**src/rtl/switch_deadtime.sv**
```systemverilog
// Break-before-make gate driver: turn-off takes effect on the sampling edge, turn-on after DEADTIME edges.
// Short-circuit forces all gates off into a sticky FAULT. No backpressure; Sin is sampled every cycle.
module switch_deadtime #(
  parameter int DEADTIME = 4
) (
  input  logic       clk,
  input  logic       rst,
  input  logic [5:0] Sin,
  input  logic       Short,
  input  logic       clr_fault,
  output logic [5:0] gate,
  output logic       busy,
  output logic       fault,
  output logic       illegal
);

  typedef enum logic [1:0] {IDLE, BREAK, FAULT} state_t;

  localparam logic [7:0] CNT_LOAD = 8'(DEADTIME - 1);

  state_t     state, state_nxt;
  logic [5:0] target, target_nxt, gate_nxt, s_legal;
  logic [7:0] cnt, cnt_nxt;
  logic       fault_nxt, illegal_nxt, sin_bad;
  logic [2:0] pair_on;

  // More than one active pair would short a leg, so such a request means "all off".
  assign pair_on = {|Sin[5:4], |Sin[3:2], |Sin[1:0]};
  assign sin_bad = (pair_on[2] & pair_on[1]) | (pair_on[2] & pair_on[0]) | (pair_on[1] & pair_on[0]);
  assign s_legal = sin_bad ? 6'b000000 : Sin;
  assign busy    = (state == BREAK);

  always_ff @(posedge clk) begin
    if (rst) begin
      state   <= IDLE;
      gate    <= '0;
      target  <= '0;
      cnt     <= '0;
      fault   <= 1'b0;
      illegal <= 1'b0;
    end else begin
      state   <= state_nxt;
      gate    <= gate_nxt;
      target  <= target_nxt;
      cnt     <= cnt_nxt;
      fault   <= fault_nxt;
      illegal <= illegal_nxt;
    end
  end

  always_comb begin
    state_nxt   = state;
    gate_nxt    = gate;
    target_nxt  = target;
    cnt_nxt     = cnt;
    fault_nxt   = fault;
    illegal_nxt = illegal;

    if (Short) begin
      state_nxt  = FAULT;
      gate_nxt   = '0;
      target_nxt = '0;
      fault_nxt  = 1'b1;
    end else if (state == FAULT) begin
      if (clr_fault) begin
        state_nxt   = IDLE;
        gate_nxt    = '0;
        target_nxt  = '0;
        fault_nxt   = 1'b0;
        illegal_nxt = 1'b0;
      end
    end else begin
      illegal_nxt = clr_fault ? 1'b0 : (illegal | sin_bad);
      if (s_legal != target) begin
        // Any change of request drops removed bits now and (re)starts the gap if bits must rise.
        target_nxt = s_legal;
        if (state == IDLE && (s_legal & ~gate) == 6'b000000) begin
          gate_nxt = s_legal;
        end else begin
          gate_nxt  = gate & s_legal;
          cnt_nxt   = CNT_LOAD;
          state_nxt = BREAK;
        end
      end else if (state == BREAK) begin
        if (cnt == 8'd0) begin
          gate_nxt  = target;
          state_nxt = IDLE;
        end else begin
          cnt_nxt = cnt - 8'd1;
        end
      end
    end
  end

endmodule

```
**config.mk**
```make
export PLATFORM = asap7
export DESIGN_NAME = switch_deadtime
export DESIGN_NICKNAME = d
export VERILOG_FILES = /design/src/rtl/switch_deadtime.sv
export SDC_FILE = /design/constraint.sdc
export NUM_CORES = 1
export LEC_CHECK = 0
export BUFFER_PORTS_ARGS = -buffer_cell BUFx2_ASAP7_75t_R
export CORE_MARGIN = 1.2
export CORE_UTILIZATION = 45
export CORNER = WC
export CTS_CLUSTER_DIAMETER = 30
export CTS_CLUSTER_SIZE = 30
export DETAILED_ROUTE_END_ITERATION = 16
export HOLD_SLACK_MARGIN = 12.0
export PLACE_DENSITY = 0.66
export RECOVER_POWER = 50
export SKIP_CTS_REPAIR_TIMING = 1
export SLEW_MARGIN = 30
export SYNTH_ARGS = -nofsm -noshare
export SYNTH_HDL_FRONTEND = slang
export SYNTH_SLANG_ARGS = --single-unit
```
**constraint.sdc**
```tcl
# times in ps, capacitances in fF
create_clock -name clk -period 870 [get_ports clk]
set_clock_uncertainty 5 [all_clocks]
set_input_delay 43.5 -clock clk [delete_from_list [all_inputs] [get_ports clk]]
set_output_delay 43.5 -clock clk [all_outputs]
set_load 2 [all_outputs]
```
==> flow_summary.ini, run 1 <==
[route]
drt_iter0_markers = 33
drtAntennaViolNets = 0
drc = 0
via_per_inst = 6.60
totalWireLength_um = 418
drt_pass1_iterations = 3
wl_per_cell_um = 1.67
vias = 1657

[sta]
maxSlewViolCount = 0
worst_pin_slew_ps = 143
max_freq_ghz = 1.99
finalCritPeriodShare_pct = 57.7
rsz0062_at_grt = false
max-slew-margin-rel_pct = 55.2
tns_ps = 0
hold_viol = 0
setup_viol = 0
fin_crit_ps = 502

[final_layout]
layout_commonest_cell = INVx1
n_fill_cell = 254
diodes = 0
final_cell_area_um2 = 25.1
drive_gt1_share_pct = 29.4
final_cell_mix = INVx1, BUFx2, DFFHQNx1, NOR2x1, OR3x1
area_growth_pct = 11.0
nets = 212

[floorplanning]
die_h_um = 9.48
die_w_um = 9.48
start_util_pct = 47.7
io_pins = 19
die-area_um2 = 89.9
coreArea_um2 = 47.4
rows = 25

[clocking]
clock-sinks = 24
clock-root-buffer = BUFx2
numCtsBuffers = 3
clockBufferDepth = 2
clk_pin_slew_worst_paths_ps = 67
cts_htree_levels = 1
cts_tree = done
clk_latency_ps = 75

[hold_path]
hold_path_startpoint = rst
hold_path_depth = 3
worstHoldPathType = input port to register
worstHoldEndpoint = cnt[7]$_SDFFE_PP0P_

[pwr]
switching_share_pct = 28.4
power.share.clock_pct = 25.8
comb_power_share_pct = 18.9
pwr-share-seq_pct = 55.3
p_sw_mw = 0.0135
power_density_nw_per_um2 = 1900
p_leak_nw = 314
internal-power_mw = 0.0338
vdd.ir_drop.worst_uv = 537

[run_status]
status = completed

[worst_setup_path]
r2r-start = target[0]$_SDFFE_PP0P_
worstPathArrival_ps = 551
critPathKind = register to register
cpPeakStageDelay_ps = 119
cp-end-kind = register
r2r_slack_ps = 368
r2r_end = cnt[0]$_SDFFE_PP0P_
critPathSlowestCell = DFFHQNx1
reg2regPathDepth = 6
crit_fanout = 12
path_cells = OR3x1 > AO22x2 > NOR3x2 > AND4x2 > AO21x2 > OA211x2
start_kind = register
cp.required_ps = 918

[placed_design]
hpwl_um = 327
port_buffers = 18
postPlaceCellArea_um2 = 24.5
place_congestion = 0.520

[global_routing]
grt_max_degree = 14
grt_pass1_wl_um = 693
first_global_vias = 1539
grt_use_total_pct = 5.93
grt_overflow_total = 0

[synthesis]
synth.avg_cell_area_um2 = 0.123
synth-seq-area-share_pct = 31.0
synthCells = 183
yosys_warnings = 1
synth_compound_area_share_pct = 31.5
synth.area.top_cells = DFFHQNx1, NOR2x1, AOI21x1
yosys.area.top_type = DFFHQNx1
synth_cell_type_count = 35
async_flop_share_pct = 0
syn_nets = 193
synth_comb_area_leader = compound AO/OA/AOI/OAI gates
synth-simple-area-share_pct = 27.3
synth_top_area_share_pct = 31.0
ys.flop_type = DFFHQNx1
synth_adder_area_share_pct = 0.581
synth_xor_area_share_pct = 0
ys_ff_latch = 24
syn-cell-area_um2 = 22.6

[run]
cap_violations = 0
[per-stage QoR]
stage               power [mW]  hold WS, ps  util, %  instances  setup slack, ps
detailed placement      0.0362         82.7     51.6        243              316
floorplan               0.0347         53.1        -        183              380
global route            0.0490         20.1     52.9        251              351
CTS                     0.0475        -6.48     52.3        247              373
global placement        0.0361         80.6     51.6        243              321
finish                  0.0477         22.3     52.9        251              368
[worst max-delay path: cells and delay by family, from the launching register on]
family | cells | cell delay [ps]
AOI/OAI and AO/OA | 3 | 157
DFF | 1 | 119
and+or+nand+nor | 3 | 197
[cells in the mapped netlist, types with 2 or more instances]
cell      count
AND2x2        5
AND3x1        4
AO21x1        8
AO221x1       2
AO22x1        2
AO22x2        2
AOI211x1      2
AOI21x1      11
AOI221x1      4
BUFx2         2
BUFx3         2
BUFx6f        4
DFFHQNx1     24
INVx1        29
NAND2x1       7
NOR2x1       15
OA211x2       2
OA21x2       12
OAI21x1       9
OR3x1        12
OR4x1         8
OR4x2         4
[state kept, by name, summed over array words and instances (netlist names)]
name	flops
state	2
illegal	1
gate	6
fault	1
target	6
cnt	8
[power by group through the flow]
stage | Sequential (mW) | Clock [mW] | Combinational [mW]
2_1_floorplan | 0.0274 | 0 | 0.00727
3_3_place_gp | 0.0275 | 0 | 0.00867
3_5_place_dp | 0.0275 | 0 | 0.00871
4_1_cts | 0.0264 | 0.0123 | 0.00873
5_1_grt | 0.0264 | 0.0131 | 0.00945
6_report | 0.0264 | 0.0123 | 0.00903
[layout make-up]
cell class	instances	area [um2]	area share (%)
Tap cell	50	1.46	5.82
Sequential cell	24	7.00	27.9
Inverter	29	1.27	5.06
Multi-Input combinational cell	122	13.4	53.5
Clock buffer	4	0.335	1.34
Timing Repair Buffer	22	1.60	6.40
[layer usage]
layer	vias to the layer above	global-route usage [%]	wire, um	share of wire, %
M2	881	14.0	181	43
M7	-	0	0	0
M4	14	1.51	29	6.9
M3	81	11.4	195	47
M6	0	0	0	0
M1	681	-	-	-
M5	0	1.76	12	2.9
[worst max path at each step]
stage          slack, ps                    to              startpoint  cells after the start
2_1_floorplan        380   cnt[4]$_SDFFE_PP0P_                  Sin[2]                     10
3_3_place_gp         321   cnt[0]$_SDFFE_PP0P_                  Sin[0]                      8
3_5_place_dp         316   cnt[0]$_SDFFE_PP0P_                  Sin[0]                      8
4_1_cts              373  gate[4]$_SDFFE_PP0P_     cnt[1]$_SDFFE_PP0P_                      7
5_1_grt              351  gate[4]$_SDFFE_PP0P_  target[2]$_SDFFE_PP0P_                      6
6_report             368   cnt[0]$_SDFFE_PP0P_  target[0]$_SDFFE_PP0P_                      6
[logic make-up after synthesis]
logic type	Yosys count
buffers and inverters	37
and+or+nand+nor	63
DFF	24
AOI/OAI and AO/OA	58
adders and majority gates	1
Note: power is estimated with default switching activity, not from simulation.
==> inputs of run 2 (changes only) <==
- clock period: 870 -> 490 ps (I/O delays scaled with it)
==> run 2 against run 1 <==
  * Via count up 8.3%
  * Design area is 7.7% higher
  * Combinational power increased by 100%
  * Count of clock-buffer cells in the layout unchanged
  * Cell count up 10%
  * Total power rose by 81%
  * Routed wire length rose by 9.8%
  * Sequential power is 77% higher
  * Critical path type unchanged
==> flow_summary.ini, run 2 (synthesis gave the netlist of run 1 again) <==
[sta]
finalCritPeriodShare_pct = 97.1
fin_crit_ps = 476
max_freq_ghz = 2.10
maxSlewViolCount = 0
rsz0062_at_grt = false
hold_viol = 0
max-slew-margin-rel_pct = 56.6
worst_pin_slew_ps = 139
setup_viol = 0
worst_slack_ps = 14.4

[route]
totalWireLength_um = 459
via_per_inst = 6.48
drt_pass1_iterations = 3
drtAntennaViolNets = 0
drc = 0
vias = 1794
drt_iter0_markers = 63
wl_per_cell_um = 1.66

[final_layout]
fin_cells = 277
area_growth_pct = 19.5
reg_top3 = cnt: 8 flops, gate: 6 flops, target: 6 flops
largest_register = cnt
final_cell_mix = BUFx2, INVx1, DFFHQNx1, NOR2x1
largest_reg_flops = 8
final_cell_area_um2 = 27.0
layout_commonest_cell = BUFx2
nets = 238
drive_gt1_share_pct = 37.9
n_fill_cell = 242
diodes = 0

[floorplanning]
io_pins = 19
die_w_um = 9.48
coreArea_um2 = 47.4
die-area_um2 = 89.9
die_h_um = 9.48
start_util_pct = 47.7
rows = 25

[run]
cap_violations = 0

[global_routing]
grt_pass1_wl_um = 743
first_global_vias = 1696
grt_max_degree = 14
grt_overflow_total = 0
grt_use_total_pct = 6.39

[placed_design]
port_buffers = 18
place_ws_ps = -1.75
place_congestion = 0.549
postPlaceCellArea_um2 = 25.9
place_inst = 262
hpwl_um = 359

[worst_setup_path]
critPathKind = register to register
crit_fanout = 6
start_kind = register
cp-end-kind = register
cp.required_ps = 537
worstPathArrival_ps = 523
r2r_slack_ps = 14

[run_status]
status = completed

[clocking]
cts_htree_levels = 1
clock-root-buffer = BUFx2
cts_tree = done
clk_latency_ps = 74
clk_pin_slew_worst_paths_ps = 63
numCtsBuffers = 3
clock-sinks = 24
clockBufferDepth = 2

[pwr]
vdd.ir_drop.worst_uv = 1150
p_leak_nw = 349
power_density_nw_per_um2 = 3210

[hold_path]
worstHoldPathType = input port to register
## run 2: cell types whose count changed in the layout (fill, tap and decap cells not counted)
cell   previous run  this run
OR3x2             0         1
BUFx3             0         1
BUFx2            25        50
OR3x1            13        12
## run 2: where the power goes
part | internal (mW) | leakage, nW | total, mW | switching, mW
combinational | 0.00780 | 283 | 0.0181 | 0.0101
sequential | 0.0460 | 61.3 | 0.0467 | 0.000552
clock | 0.00785 | 4.71 | 0.0217 | 0.0139
## run 2: metrics by stage
step / hold slack, ps / setup TNS, ps / utilization (%) / power (mW)
3_5_place_dp: 65.4 / -2.54 / 54.7 / 0.0659
5_1_grt: 27.0 / 0 / 57.0 / 0.0892
2_1_floorplan: 34.1 / 0 / - / 0.0613
6_report: 29.7 / 0 / 57.0 / 0.0865
3_3_place_gp: 64.4 / 0 / 54.7 / 0.0657
4_1_cts: -25.3 / 0 / 55.4 / 0.0859
## run 2: final timing paths
kind	cells after the start	end	start
setup / recovery	7	gate[4]$_SDFFE_PP0P_	cnt[4]$_SDFFE_PP0P_
hold / removal	5	illegal$_SDFFE_PP0P_	rst
setup reg to reg	7	gate[4]$_SDFFE_PP0P_	cnt[4]$_SDFFE_PP0P_
hold reg to reg	1	cnt[7]$_SDFFE_PP0P_	cnt[7]$_SDFFE_PP0P_
## run 2: per-layer routing
layer | wire length (um) | track usage, %
M7 | 0 | 0
M2 | 200 | 15.1
M3 | 214 | 12.3
M5 | 15 | 1.90
M4 | 28 | 1.64
M6 | 0 | 0
## run 2: layout make-up
| class | instances | area [um2] | area share (%) |
|---|---|---|---|
| Multi-Input combinational cell | 122 | 13.4 | 49.7 |
| Sequential cell | 24 | 7.00 | 25.9 |
| Timing Repair Buffer | 48 | 3.51 | 13.0 |
| Tap cell | 50 | 1.46 | 5.40 |
| Inverter | 29 | 1.27 | 4.70 |
| Clock buffer | 4 | 0.335 | 1.24 |
## run 2: worst max-delay path: stages, from the launching register on
cell	delay [ps]
DFFHQNx1	100
AND5x1	56
AND4x1	38
AO222x2	64
OA31x2	38
AO221x1	82
AO21x1	51
AOI21x1	18
